[src/rtl/timer_irq_ctrl.sv]
`default_nettype none
// ============================================================================
// Module   : timer_irq_ctrl
// Purpose  : Machine-timer interrupt controller. Holds a staged/committed
//            64-bit compare value, compares it against the core cycle counter
//            through a two-stage pipeline and drives the pending flag and the
//            machine timer interrupt line. A two-write commit (CMPL then CMPH)
//            keeps a half-updated compare from raising a spurious interrupt.
// Revision : 1.0 - initial release
// ----------------------------------------------------------------------------
// Ports:
//   clk            core clock
//   reset_         asynchronous active-low reset
//   cycle_in       64-bit free-running cycle count from the core
//   address_in     bus address, only [3:2] decoded
//   sel_in         block selected this cycle
//   read_in        read strobe (reads have no side effects)
//   read_value_out combinational read data, 0 when not selected
//   write_mask_in  byte enables; any set bit with sel_in makes a write
//   write_value_in write data
//   irq_out        machine timer interrupt to the core
// Register map (address_in[3:2]):
//   00 CMPL  staged low word   (R/W, byte-masked)
//   01 CMPH  staged high word  (R/W, byte-masked, write commits compare)
//   10 CTRL  [0] IE, [1] PENDING (W1C), [3:2] state (RO)
//   11 reserved (reads 0, writes ignored)
// Configuration:
//   TIMER_IRQ_ONESHOT_EN  defined   -> first match moves to FIRED, one-shot
//                         undefined -> level mode, standard mtimecmp semantics
// ============================================================================
module timer_irq_ctrl (
    input  logic        clk,
    input  logic        reset_,
    input  logic [63:0] cycle_in,
    input  logic [31:0] address_in,
    input  logic        sel_in,
    input  logic        read_in,
    output logic [31:0] read_value_out,
    input  logic [3:0]  write_mask_in,
    input  logic [31:0] write_value_in,
    output logic        irq_out
);

    typedef enum logic [1:0] {
        ST_DISARMED = 2'd0,
        ST_STAGED   = 2'd1,
        ST_ARMED    = 2'd2,
        ST_FIRED    = 2'd3
    } state_t;

    localparam logic [1:0] c_ADDR_CMPL = 2'd0;
    localparam logic [1:0] c_ADDR_CMPH = 2'd1;
    localparam logic [1:0] c_ADDR_CTRL = 2'd2;

    state_t      r_state;
    logic [31:0] r_cmpl;
    logic [31:0] r_cmph;
    logic [63:0] r_cmp;
    logic        r_ie;
    logic        r_pending;
    logic        r_s1_valid;
    logic        r_hi_gt;
    logic        r_hi_eq;
    logic        r_lo_ge;
    logic        r_match;

    logic        w_write;
    logic        w_wr_cmpl;
    logic        w_wr_cmph;
    logic        w_wr_ctrl;
    logic        w_w1c;
    logic        w_cmp_live;
    logic [31:0] w_cmpl_merged;
    logic [31:0] w_cmph_merged;
    logic        w_unused;

    // Reads have no side effects and only [3:2] of the address is decoded.
    assign w_unused = &{1'b0, read_in, address_in[31:4], address_in[1:0]};

    function automatic logic [31:0] merge_bytes(input logic [31:0] old_v,
                                                input logic [31:0] new_v,
                                                input logic [3:0]  mask);
        logic [31:0] res;
        for (int i = 0; i < 4; i++) begin
            res[i*8 +: 8] = mask[i] ? new_v[i*8 +: 8] : old_v[i*8 +: 8];
        end
        return res;
    endfunction

    assign w_write       = sel_in && (|write_mask_in);
    assign w_wr_cmpl     = w_write && (address_in[3:2] == c_ADDR_CMPL);
    assign w_wr_cmph     = w_write && (address_in[3:2] == c_ADDR_CMPH);
    assign w_wr_ctrl     = w_write && (address_in[3:2] == c_ADDR_CTRL);
    assign w_w1c         = w_wr_ctrl && write_mask_in[0] && write_value_in[1];
    assign w_cmpl_merged = merge_bytes(r_cmpl, write_value_in, write_mask_in);
    assign w_cmph_merged = merge_bytes(r_cmph, write_value_in, write_mask_in);

    // The compare pipeline only carries valid data while ARMED and no compare
    // register is being touched; anything else flushes both stages so compare
    // restarts from freshly sampled values.
    assign w_cmp_live = (r_state == ST_ARMED) && !w_wr_cmpl && !w_wr_cmph;

    always_ff @(posedge clk or negedge reset_) begin
        if (!reset_) begin
            r_state    <= ST_DISARMED;
            r_cmpl     <= 32'hFFFF_FFFF;
            r_cmph     <= 32'hFFFF_FFFF;
            r_cmp      <= 64'hFFFF_FFFF_FFFF_FFFF;
            r_ie       <= 1'b0;
            r_pending  <= 1'b0;
            r_s1_valid <= 1'b0;
            r_hi_gt    <= 1'b0;
            r_hi_eq    <= 1'b0;
            r_lo_ge    <= 1'b0;
            r_match    <= 1'b0;
        end else begin
            if (w_wr_cmpl) begin
                r_cmpl <= w_cmpl_merged;
            end
            if (w_wr_cmph) begin
                r_cmph <= w_cmph_merged;
                r_cmp  <= {w_cmph_merged, r_cmpl};
            end
            if (w_wr_ctrl && write_mask_in[0]) begin
                r_ie <= write_value_in[0];
            end

            // Stage 1: split 64-bit compare into word-level flags.
            r_hi_gt    <= cycle_in[63:32] >  r_cmp[63:32];
            r_hi_eq    <= cycle_in[63:32] == r_cmp[63:32];
            r_lo_ge    <= cycle_in[31:0]  >= r_cmp[31:0];
            r_s1_valid <= w_cmp_live;

            // Stage 2: combine into the 64-bit unsigned >= result.
            r_match <= w_cmp_live && r_s1_valid &&
                       (r_hi_gt || (r_hi_eq && r_lo_ge));

`ifdef TIMER_IRQ_ONESHOT_EN
            // One-shot: a trailing match after FIRED must not re-set, and a
            // software clear beats a coincident match.
            if (w_w1c) begin
                r_pending <= 1'b0;
            end else if (r_match && (r_state == ST_ARMED)) begin
                r_pending <= 1'b1;
            end
`else
            // Level: a live match keeps PENDING set even against a clear.
            if (r_match) begin
                r_pending <= 1'b1;
            end else if (w_w1c) begin
                r_pending <= 1'b0;
            end
`endif

            if (w_wr_cmpl) begin
                r_state <= ST_STAGED;
            end else if (w_wr_cmph) begin
                r_state <= ST_ARMED;
`ifdef TIMER_IRQ_ONESHOT_EN
            end else if ((r_state == ST_ARMED) && r_match) begin
                r_state <= ST_FIRED;
`endif
            end
        end
    end

    always_comb begin
        read_value_out = 32'h0;
        if (sel_in) begin
            case (address_in[3:2])
                c_ADDR_CMPL: read_value_out = r_cmpl;
                c_ADDR_CMPH: read_value_out = r_cmph;
                c_ADDR_CTRL: read_value_out = {28'h0, r_state, r_pending, r_ie};
                default:     read_value_out = 32'h0;
            endcase
        end
    end

    assign irq_out = r_pending && r_ie;

endmodule
`default_nettype wire

[config.mk]
export PLATFORM = ihp-sg13g2
export DESIGN_NAME = timer_irq_ctrl
export DESIGN_NICKNAME = d
export VERILOG_FILES = /design/src/rtl/timer_irq_ctrl.sv
export SDC_FILE = /design/constraint.sdc
export NUM_CORES = 1
export LEC_CHECK = 0
export BUFFER_PORTS_ARGS = -buffer_cell sg13g2_buf_2
export CORE_MARGIN = 20
export CORE_UTILIZATION = 49
export CTS_CLUSTER_SIZE = 5
export DETAILED_ROUTE_END_ITERATION = 6
export PLACE_DENSITY = 0.8
export SETUP_SLACK_MARGIN = 0.3
export SYNTH_ARGS = -nofsm -noshare
export SYNTH_HDL_FRONTEND = slang
export SYNTH_SLANG_ARGS = --single-unit
export TNS_END_PERCENT = 10
[constraint.sdc]
create_clock -name clk -period 0.95 [get_ports clk]
set_input_delay 0.0475 -clock clk [delete_from_list [all_inputs] [get_ports clk]]
set_output_delay 0.0475 -clock clk [all_outputs]
set_load 0.03 [all_outputs]
; After elaboration in Yosys (flattened, before gate mapping)
; Cells that the tools add are included.
[word_totals]
ram_bits = 0
elab_cells = 53
out_inout_bits = 33
reg_bits = 137
mem_bits_ro = 0
latch_bits = 0
memories = 0
[op_classes]
shifts = 0
n_reduce_logical = 23
muxes = 10
div_mod_pow = 0
eq_ne = 4
n_lt_le_gt_ge = 2
bitwise_logic = 0
mul = 0
add_sub_neg = 0
[op_table]
columns = op, count
row1 = $pmux W32 S3, 1
row2 = $eq A32 B32 Y1, 1
row3 = $ge A32 B32 Y1, 1
row4 = $gt A32 B32 Y1, 1
row5 = $mux W32, 1
row6 = $mux W8, 4
row7 = $logic_and A1 B1 Y1, 12
row8 = $reduce_and A2 Y1, 4
row9 = $eq A2 B2 Y1 const B, 2
row10 = $mux W2, 2
row11 = $reduce_bool A2 Y1, 2
row12 = $reduce_or A4 Y1, 1
row13 = $eq A2 B1 Y1 const B, 1
row14 = $logic_not A1 Y1, 2
row15 = $logic_not A2 Y1, 1
row16 = $mux W1, 2
row17 = $logic_or A1 B1 Y1, 1

; Depth between registers and ports, before layout
; Gate-level depths: netlist of the first run.
[logic_depth]
ltp_word = 8
ltp_mapped = 8

; Least setup slack after synthesis of the first run
; Ideal clock, no wire load.
[synth_timing]
path_kind = register to register
startpoint = reg, netlist name r_cmph[21]
endpoint = reg r_hi_gt
arrival_ps = 848
period_less_slack_ps = 975
setup_time_ps = 127
slack_ps = -25
path_stages_with_launch = 7
path_cell_list = dfrbpq_1 xor2_1 nand4_1 nor3_2 and4_1 o21ai_1 o21ai_1
[synth_lines]
columns = element, line_no
row1 = "end signal, assigned", 129  ; r_hi_gt <= cycle_in[63:32] > r_cmp[63:32];
row2 = "end, declared", 62  ; logic r_hi_gt;

; Final worst setup path of the first run
[layout_timing]
startpoint = reg r_cmp[6]
endpoint = reg r_lo_ge
[layout_via]
elab_chain_len = 1
[layout_lines]
columns = element, line_no
row1 = "start, declared", 58  ; logic [63:0] r_cmp;
row2 = "start signal, assigned", 122  ; r_cmp <= {w_cmph_merged, r_cmpl};
row3 = $ge A32 B32 Y1, 131  ; r_lo_ge <= cycle_in[31:0] >= r_cmp[31:0];
row4 = "end signal, assigned", 131
row5 = "end, declared", 64  ; logic r_lo_ge;
; No other way between the ends.
; A chain may end at the register's enable or synchronous reset.

==> results of run 1 <==
==> critical path: stages (launching register included) <==
cell      delay [ns]
dfrbpq_1        0.22
a22oi_1         0.13
o21ai_1         0.15
nor2_1          0.10
nor3_1          0.16
a21oi_2         0.12
o21ai_1         0.10
==> worst paths after layout <==
check,end,slack [ns],cells past startpoint
setup reg to reg,r_lo_ge$_DFF_PN0_,-0.15,6
setup / recovery,r_lo_ge$_DFF_PN0_,-0.15,6
hold / removal,r_state[0]$_DFFE_PN0P_,0.04,3
max in group asynchronous,r_cmph[20]$_DFFE_PN1P_,0.50,3
hold reg to reg,r_pending$_DFFE_PN0P_,0.27,1
min in group asynchronous,r_cmph[25]$_DFFE_PN1P_,0.15,2
==> metrics by stage <==
| step | area, sq um | setup WS [ns] |
|---|---|---|
| 5_1_grt | 15300 | -0.203 |
| 4_1_cts | 14700 | -0.118 |
| 3_3_place_gp | 12900 | -0.109 |
| 3_5_place_dp | 12900 | -0.120 |
| 6_report | 15300 | -0.145 |
| 2_1_floorplan | 10600 | -0.0243 |
==> final cells by class <==
type | count | area (sq um)
timing repair buffer | 338 | 3970
inverter | 7 | 50.8
sequential | 105 | 5210
multi-input combinational | 481 | 5270
fill | 853 | 5750
clock inverter | 7 | 38.1
clock buffer | 17 | 749
==> cells by family after synthesis <==
logic type | Yosys count
AND/OR/NAND/NOR | 239
buffers and inverters | 27
XOR/XNOR | 39
flip-flops | 105
multiplexers | 62
AO/OA/AOI/OAI | 141
==> flip-flops by register name, summed over array words and instances, names as in the netlist <==
name / flops
r_ie: 1
r_s1_valid: 1
r_pending: 1
r_hi_gt: 1
r_lo_ge: 1
r_cmph: 32
r_cmpl: 32
r_state: 2
r_match: 1
r_hi_eq: 1
r_cmp: 32
==> placed cells by master, fill, tap and decap left out, drive strengths merged <==
cell	netlist	layout
a21o	4	4
a21oi	15	15
a221oi	9	9
a22oi	22	22
and2	14	14
and3	4	4
and4	4	4
buf	20	321
dfrbpq	105	105
dlygate4sd3	0	34
inv	7	14
mux2	62	62
nand2	86	86
nand2b	8	8
nand3	7	7
nand3b	2	2
nand4	5	5
nor2	74	74
nor2b	4	4
nor3	15	15
nor4	5	5
o21ai	91	91
or2	8	8
or3	2	2
or4	1	1
xnor2	25	25
xor2	14	14
==> what timing repair did <==
action,CTS,global route
hold buffers,34,0
setup buffers,7,6
pin swaps,34,48
endpoints found under the setup margin,65,83
endpoints found under the hold margin,66,0
gates resized for setup,87,86
==> power by group through the flow <==
| stage | clock (uW) | sequential, uW | combinational (uW) |
|---|---|---|---|
| after global routing | 4050 | 7950 | 3670 |
| after floorplan | 0 | 7720 | 1580 |
| after CTS | 3890 | 7790 | 3030 |
| after detailed placement | 0 | 7800 | 2730 |
| final | 3850 | 7880 | 3400 |
| after global placement | 0 | 7750 | 2600 |
==> metal layers <==
layer / GRT usage / up-vias
Metal3: 0.141 / 305
Metal4: 0.0116 / 4
Metal2: 0.284 / 2797
Metal1: - / 2924
Metal5: 0 / -
==> results.ini, run 1 <==
[yosys]
syn_area_sq_um = 10500
synth_most_common_cell = dfrbpq_1
ys_seq_area_frac = 0.488
ys_warn_count = 1
ys.flop_type = dfrbpq_1
synthSimpleGateAreaFrac = 0.191
synth_top_area_share = 0.488
synth_compound_area_frac = 0.131
synth.area.mux_share = 0.107
synth_comb_area_leader = simple AND/OR/NAND/NOR gates
syn_inst = 613
synth-xor-area-share = 0.0537
synth_cell_types = 34
synth_nets = 749
netlist_top_cells_area = dfrbpq_1, mux2_1, o21ai_1
synth_area_leader_cell = dfrbpq_1
ys_ff_latch = 105
synth_area_per_cell_sq_um = 17.2
ys_top_cells_by_count = dfrbpq_1, o21ai_1, nand2_1

[cts]
clkSinkCount = 105
cts_buffers = 17
cts_tree = done
cts_buffer_depth = 2
worstSkewPairLatency_ns = 0.29
clk_pin_slew_worst_paths_ns = 0.03
cts_max_level = 4
cts_root_buffer = buf_8

[routing]
post_drt_wl_per_cell_um = 29.9
drt_iter0_markers = 471
wl_metal4_um = 2100
drcViolationCount = 0
drt-metal2-wl_um = 15900
antenna_left = 0
totalWireLength_um = 28600
vias = 6030
drtPass1Iterations = 5
top_layer_used = Metal5
wl_metal3_um = 10500
via_per_inst = 6.31

[floorplan]
die_height_um = 187
rows = 38
n_tap_cell = 0
initial_core_util = 0.501
ios = 169
die_x_um = 187
coreArea_sq_um = 21000
dieArea_sq_um = 34800

[grt]
grtUsageTotal = 0.105
antenna_found_initial = 0
grt_pass1_wl_um = 40900
grt_overflow = 0
grt_pass1_vias = 5903
grt_max_degree = 17

[timing]
finalHoldViolCount = 0
drv_slew = 0
fmax_mhz = 913
drv_fanout = 1
finalSetupViolCount = 12
finalSetupTns_ns = -0.698
hold-worst-slack_ns = 0.0383
worst_pin_slew_ns = 0.310
rsz0062_at_grt = yes
fin_skew_ns = 0.00308
fin_ws_ns = -0.145
fin_crit_sh = 1.15
relSlewSlack = 0.876
period_minus_slack_ns = 1.10

[hold_path]
hp-start = address_in[2]
hp-class = in -> reg

[power_and_ir_drop]
peakVddDrop_mv = 13.1
p_total_uw = 15100
power-per-cell-area_nw_per_um2 = 990
internal_power_uw = 11700
p_leak_uw = 0.519
clock_power_share = 0.255
p_seq_frac = 0.521
swShare = 0.228
switchingPower_uw = 3450
p_comb_frac = 0.225

[critical_path]
setup.worst_path.end_class = register
cp-start-kind = register
crit_required_ns = 1.11
crit_fanout = 3
criticalPathCategory = reg -> reg
arrival_ns = 1.26
timing.rr.start = r_cmp[6]$_DFFE_PN1P_
critPathLaunch = r_cmp[6]$_DFFE_PN1P_

[run_status]
outcome = complete, but fails checks
violations = max-fanout violations, negative setup slack

[final_layout]
n_antenna_cell = 0
utilization = 0.726
area_growth_pct = 45.0
drive_above_1_share = 0.325
layout.nets = 1086
instances_no_fill = 955

[flow_run]
maxCapViolations = 0

[placed_design]
place_congestion = 0.543
dp.cells = 884
dp_hpwl_um = 20800
port_buffers = 137

(Power assumes the default switching activity.)
==> run 2: changes to the inputs <==
==> constraint.sdc (replaced) <==
create_clock -name clk -period 1 [get_ports clk]
set_input_delay 0.05 -clock clk [delete_from_list [all_inputs] [get_ports clk]]
set_output_delay 0.05 -clock clk [all_outputs]
set_load 0.03 [all_outputs]
==> results.ini, run 2 (same netlist as run 1, synthesis figures left out) <==
[critical_path]
path_buf_inv = 1  ; was 0
arrival_ns = 1.27  ; was 1.26 ns
crit_family = compound AO/OA/AOI/OAI gates  ; unchanged
cp-start-kind = register  ; unchanged
reg2reg_slack_ns = -0.10  ; was -0.15 ns
crit_chain = xnor2_1, nor4_2, a221oi_1, o21ai_1, a221oi_1, buf_2, o21ai_1  ; was a22oi_1, o21ai_1, nor2_1, nor3_1, a21oi_2, o21ai_1
timing.rr.start = r_cmp[26]$_DFFE_PN1P_  ; was r_cmp[6]$_DFFE_PN1P_
setup.worst_path.end_class = register  ; unchanged
crit_fanout = 3  ; unchanged
slowest_stage = dfrbpq_2  ; was dfrbpq_1
r2r-end = r_lo_ge$_DFF_PN0_  ; unchanged
crit_required_ns = 1.17  ; was 1.11 ns
max_stage_delay_ns = 0.19  ; was 0.22 ns
criticalPathCategory = reg -> reg  ; unchanged
rr_worst_depth = 7  ; was 6

[floorplan]
ios = 169  ; unchanged
n_tap_cell = 0  ; unchanged
die_height_um = 187  ; unchanged
dieArea_sq_um = 34800  ; unchanged
coreArea_sq_um = 21000  ; unchanged
rows = 38  ; unchanged
initial_core_util = 0.501  ; unchanged
die_x_um = 187  ; unchanged

[timing]
finalHoldViolCount = 0  ; unchanged
finalSetupViolCount = 6  ; was 12
drv_slew = 0  ; unchanged
worst_pin_slew_ns = 0.215  ; was 0.310 ns
period_minus_slack_ns = 1.10  ; about the same
fin_ws_ns = -0.102  ; was -0.145 ns
finalSetupTns_ns = -0.375  ; was -0.698 ns
rsz0062_at_grt = yes  ; unchanged
drv_fanout = 1  ; unchanged
fin_crit_sh = 1.10  ; was 1.15
relSlewSlack = 0.914  ; was 0.876
fin_skew_ns = 0.00276  ; was 0.00308 ns
fmax_mhz = 908  ; was 913 MHz

[grt]
antenna_found_initial = 0  ; unchanged
grt_max_degree = 17  ; unchanged
grtUsageTotal = 0.103  ; was 0.105
grt_pass1_vias = 5819  ; was 5903
grt_overflow = 0  ; unchanged
grt_pass1_wl_um = 40500  ; was 40900 um

[final_layout]
area_growth_pct = 41.3  ; was 45.0%
nFillCells = 891  ; was 853
n_antenna_cell = 0  ; unchanged
layout.nets = 1048  ; was 1086
instances_no_fill = 917  ; was 955
layout_commonest_cell = buf_2  ; unchanged
drive_above_1_share = 0.320  ; was 0.325
utilization = 0.708  ; was 0.726
mostFrequentLayoutCells = buf_2, o21ai_1, dfrbpq_1, nand2_1, buf_1  ; was buf_2, buf_1, o21ai_1, nand2_1, dfrbpq_1
top_regs = r_cmp x32, r_cmph x32, r_cmpl x32  ; unchanged

[cts]
worstSkewPairLatency_ns = 0.30  ; was 0.29 ns
clkSinkCount = 105  ; unchanged
cts_max_level = 4  ; unchanged
cts_buffers = 17  ; unchanged
cts_root_buffer = buf_8  ; unchanged
cts_tree = done  ; unchanged
clk_pin_slew_worst_paths_ns = 0.03  ; about the same
cts_buffer_depth = 2  ; unchanged

[routing]
drtPass1Iterations = 5  ; unchanged
vias = 5777  ; was 6030
wl_metal4_um = 1980  ; was 2100 um
top_layer_used = Metal5  ; unchanged
via_per_inst = 6.30  ; was 6.31
drcViolationCount = 0  ; unchanged
wl_metal3_um = 10500  ; about the same
drt_iter0_markers = 486  ; was 471
post_drt_wl_per_cell_um = 30.3  ; was 29.9 um
drt-metal2-wl_um = 15300  ; was 15900 um
antenna_left = 0  ; unchanged
totalWireLength_um = 27800  ; was 28600 um

[hold_path]
hp-class = in -> reg  ; unchanged
min_path_cells = 3  ; unchanged
hp-start = address_in[2]  ; unchanged
min_to = r_state[0]$_DFFE_PN0P_  ; unchanged

[flow_run]
maxCapViolations = 0  ; unchanged

[run_status]
violations = max-fanout violations, negative setup slack  ; unchanged
outcome = complete, but fails checks  ; unchanged

[placed_design]
port_buffers = 137  ; unchanged
dp_hpwl_um = 20200  ; was 20800 um
post-place-ws_ns = -0.0909  ; was -0.120 ns
place_congestion = 0.534  ; was 0.543
dp.cells = 855  ; was 884

[power_and_ir_drop]
p_leak_uw = 0.535  ; was 0.519 uW
peakVddDrop_mv = 10.7  ; was 13.1 mV
p_total_uw = 14200  ; was 15100 uW
power-per-cell-area_nw_per_um2 = 953  ; was 990 nW/um^2

[run 2: worst max-delay path by stage]
stage | slack [ns] | startpoint | depth (start not counted) | to
floorplan | 0.03 | r_cmph[8]$_DFFE_PN1P_ | 6 | r_hi_gt$_DFF_PN0_
global placement | -0.09 | r_cmp[26]$_DFFE_PN1P_ | 7 | r_lo_ge$_DFF_PN0_
CTS | -0.09 | r_cmph[24]$_DFFE_PN1P_ | 7 | r_hi_gt$_DFF_PN0_
global route | -0.20 | r_cmp[26]$_DFFE_PN1P_ | 7 | r_lo_ge$_DFF_PN0_
detailed placement | -0.09 | r_cmp[26]$_DFFE_PN1P_ | 7 | r_lo_ge$_DFF_PN0_
finish | -0.10 | r_cmp[26]$_DFFE_PN1P_ | 7 | r_lo_ge$_DFF_PN0_
[run 2: per-layer routing]
layer,global-route usage,up-vias
Metal2,0.278,2658
Metal1,-,2849
Metal5,0,-
Metal4,0.00665,6
Metal3,0.145,264
[run 2: layout make-up]
cell class              instances  area [sq um]  area share
multi-input cells             481          5230       0.351
flip-flops and latches        105          5190       0.349
repair buffers                300          3630       0.244
clock buffers                  17           749      0.0503
inverters                       7          50.8     0.00341
clock inverters                 7          38.1     0.00256
[run 2: what timing repair did]
item | CTS | global route
setup endpoints to repair | 58 | 92
pin swaps | 14 | 37
setup buffers | 4 | 0
hold buffers | 34 | 0
gates resized for setup | 63 | 99
endpoints found under the hold margin | 66 | 0
[run 2: power by group]
part	switching, uW	internal [uW]	total, uW
Clock	1250	2420	3670
Sequential	523	6950	7470
Combinational	1410	1640	3050
[run 2: through the flow]
step	instance area, sq um	hold slack [ns]
after floorplan	10600	0.131
after global placement	12600	0.201
after detailed placement	12600	0.207
after CTS	14300	0.00633
after global routing	14900	0.0181
final	14900	0.0322
[run 2: worst reg2reg max path, stage delays in order (launching register included)]
cell and delay (ns):
dfrbpq_2 0.19, xnor2_1 0.12, nor4_2 0.17, a221oi_1 0.07
o21ai_1 0.16, a221oi_1 0.13, buf_2 0.10, o21ai_1 0.03
==> run 3: changes to the inputs <==
--- a/config.mk
+++ b/config.mk
@@ -6,6 +6,7 @@
 export NUM_CORES = 1
 export LEC_CHECK = 0
 export BUFFER_PORTS_ARGS = -buffer_cell sg13g2_buf_2
+export CORE_ASPECT_RATIO = 0.5
 export CORE_MARGIN = 20
 export CORE_UTILIZATION = 49
 export CTS_CLUSTER_SIZE = 5
==> results.ini, run 3 (same netlist as run 1, synthesis figures left out) <==
[timing]
fin_ws_ns = -0.150  ; was -0.102 ns
fmax_mhz = 870  ; was 908 MHz
relSlewSlack = 0.899  ; was 0.914
worst_pin_slew_ns = 0.254  ; was 0.215 ns
period_minus_slack_ns = 1.15  ; was 1.10 ns
drv_slew = 0  ; unchanged
drv_fanout = 1  ; unchanged
hold-worst-slack_ns = 0.0261  ; was 0.0322 ns
fin_crit_sh = 1.15  ; was 1.10
rsz0062_at_grt = yes  ; unchanged
finalSetupViolCount = 8  ; was 6
finalHoldViolCount = 0  ; unchanged
fin_skew_ns = 0.00829  ; was 0.00276 ns

[cts]
clkSinkCount = 105  ; unchanged
clk_pin_slew_worst_paths_ns = 0.03  ; about the same
cts_root_buffer = buf_8  ; unchanged
cts_tree = done  ; unchanged
cts_buffers = 17  ; unchanged
worstSkewPairLatency_ns = 0.30  ; about the same
cts_buffer_depth = 2  ; unchanged
cts_max_level = 4  ; unchanged

[critical_path]
arrival_ns = 1.10  ; was 1.27 ns
crit_required_ns = 0.95  ; was 1.17 ns
crit_chain = buf_8, nand2b_1, o21ai_1, a22oi_1, nor2b_1, buf_2  ; was xnor2_1, nor4_2, a221oi_1, o21ai_1, a221oi_1, buf_2, o21ai_1
reg2reg_slack_ns = -0.11  ; was -0.10 ns
cp-start-kind = register  ; unchanged
max_stage_delay_ns = 0.21  ; was 0.19 ns
setup.worst_path.end_class = primary output  ; was register
r2r-end = r_hi_gt$_DFF_PN0_  ; was r_lo_ge$_DFF_PN0_
path_depth = 6  ; was 7
path_buf_inv = 2  ; was 1
crit_family = buffers and inverters  ; was compound AO/OA/AOI/OAI gates
slowest_stage = dfrbpq_2  ; unchanged
crit_fanout = 3  ; unchanged
timing.rr.start = r_cmph[0]$_DFFE_PN1P_  ; was r_cmp[26]$_DFFE_PN1P_
criticalPathCategory = reg -> out  ; was reg -> reg
rr_worst_depth = 5  ; was 7

[grt]
grt_overflow = 0  ; unchanged
grt_pass1_vias = 5698  ; was 5819
grt_pass1_wl_um = 40200  ; was 40500 um
grt_max_degree = 17  ; unchanged
antenna_found_initial = 0  ; unchanged
grtUsageTotal = 0.0992  ; was 0.103

[routing]
via_per_inst = 6.68  ; was 6.30
post_drt_wl_per_cell_um = 31.9  ; was 30.3 um
totalWireLength_um = 29300  ; was 27800 um
wl_metal3_um = 10600  ; was 10500 um
vias = 6124  ; was 5777
wl_metal4_um = 2720  ; was 1980 um
drtPass1Iterations = 5  ; unchanged
drt_iter0_markers = 558  ; was 486
drt-metal2-wl_um = 15900  ; was 15300 um
drcViolationCount = 0  ; unchanged
antenna_left = 0  ; unchanged

[floorplan]
ios = 169  ; unchanged
initial_core_util = 0.518  ; was 0.501
coreArea_sq_um = 20300  ; was 21000 sq um
dieArea_sq_um = 35500  ; was 34800 sq um
die_height_um = 144  ; was 187 um
n_tap_cell = 0  ; unchanged
rows = 26  ; was 38
die_x_um = 247  ; was 187 um

[final_layout]
mostFrequentLayoutCells = buf_2, o21ai_1, dfrbpq_1, nand2_1, buf_1  ; unchanged
instances_no_fill = 917  ; unchanged
multi_input_area_sq_um = 5230  ; about the same
n_antenna_cell = 0  ; unchanged
utilization = 0.733  ; was 0.708
top_regs = r_cmp x32, r_cmph x32, r_cmpl x32  ; unchanged
area_growth_pct = 41.4  ; was 41.3%
layout.nets = 1048  ; unchanged
seq_area_sq_um = 5190  ; about the same
layout_commonest_cell = buf_2  ; unchanged
drive_above_1_share = 0.318  ; was 0.320
nFillCells = 786  ; was 891

[power_and_ir_drop]
power-per-cell-area_nw_per_um2 = 961  ; was 953 nW/um^2
p_leak_uw = 0.499  ; was 0.535 uW
peakVddDrop_mv = 14.6  ; was 10.7 mV

[placed_design]
dp_hpwl_um = 19600  ; was 20200 um
post-place-ws_ns = -0.0691  ; was -0.0909 ns
place_congestion = 0.510  ; was 0.534
port_buffers = 137  ; unchanged
dp.cells = 850  ; was 855

[run_status]
outcome = complete, but fails checks  ; unchanged
violations = max-fanout violations, negative setup slack  ; unchanged

[hold_path]
min_to = r_lo_ge$_DFF_PN0_  ; was r_state[0]$_DFFE_PN0P_
min_path_cells = 4  ; was 3
hp-class = in -> reg  ; unchanged
hp-start = cycle_in[17]  ; was address_in[2]

[flow_run]
maxCapViolations = 0  ; unchanged

==> run 3: per-layer routing <==
layer,track usage,part of all wire
Metal2,0.276,0.54
Metal5,0,0.00031
Metal3,0.132,0.36
Metal4,0.0104,0.093
==> run 3: what timing repair did <==
item	in CTS	in global routing
endpoints found under the setup margin	58	113
pin swaps	11	33
setup buffers	4	4
hold buffers	35	0
endpoints found under the hold margin	65	0
resized for setup	71	95
==> run 3: stage by stage <==
step,TNS (ns),total power [uW],area (sq um)
final,-0.727,14300,14900
after global routing,-1.31,14800,14900
after CTS,-0.285,13800,14300
after detailed placement,-0.854,9880,12600
after global placement,-0.447,9760,12600
after floorplan,0,8830,10600
==> run 3: final cells by class <==
class | instances | area share
inverters | 7 | 0.00341
multi-input cells | 481 | 0.351
clock inverters | 7 | 0.00256
flip-flops and latches | 105 | 0.348
repair buffers | 300 | 0.244
clock buffers | 17 | 0.0503
==> run 3: how the worst max path moves through the flow <==
stage	startpoint	to
detailed placement	r_cmph[8]$_DFFE_PN1P_	r_hi_gt$_DFF_PN0_
CTS	r_cmph[24]$_DFFE_PN1P_	r_hi_gt$_DFF_PN0_
global placement	r_cmph[8]$_DFFE_PN1P_	r_hi_gt$_DFF_PN0_
finish	r_cmph[0]$_DFFE_PN1P_	read_value_out[0]
global route	r_cmph[0]$_DFFE_PN1P_	r_hi_gt$_DFF_PN0_
floorplan	r_cmph[8]$_DFFE_PN1P_	r_hi_gt$_DFF_PN0_
==> run 3: power by group <==
| part | switching, uW | total (uW) | internal (uW) |
|---|---|---|---|
| registers | 551 | 7500 | 6950 |
| clock network | 1270 | 3690 | 2420 |
| logic | 1480 | 3130 | 1650 |
| total | 3310 | 14300 | 11000 |
==> run 3: worst register-to-register path: cells and delay by family (launching register included) <==
kind | cells | stage delay, ns
compound gates | 2 | 0.21
flops | 1 | 0.21
xor+xnor | 1 | 0.12
simple gates | 2 | 0.44
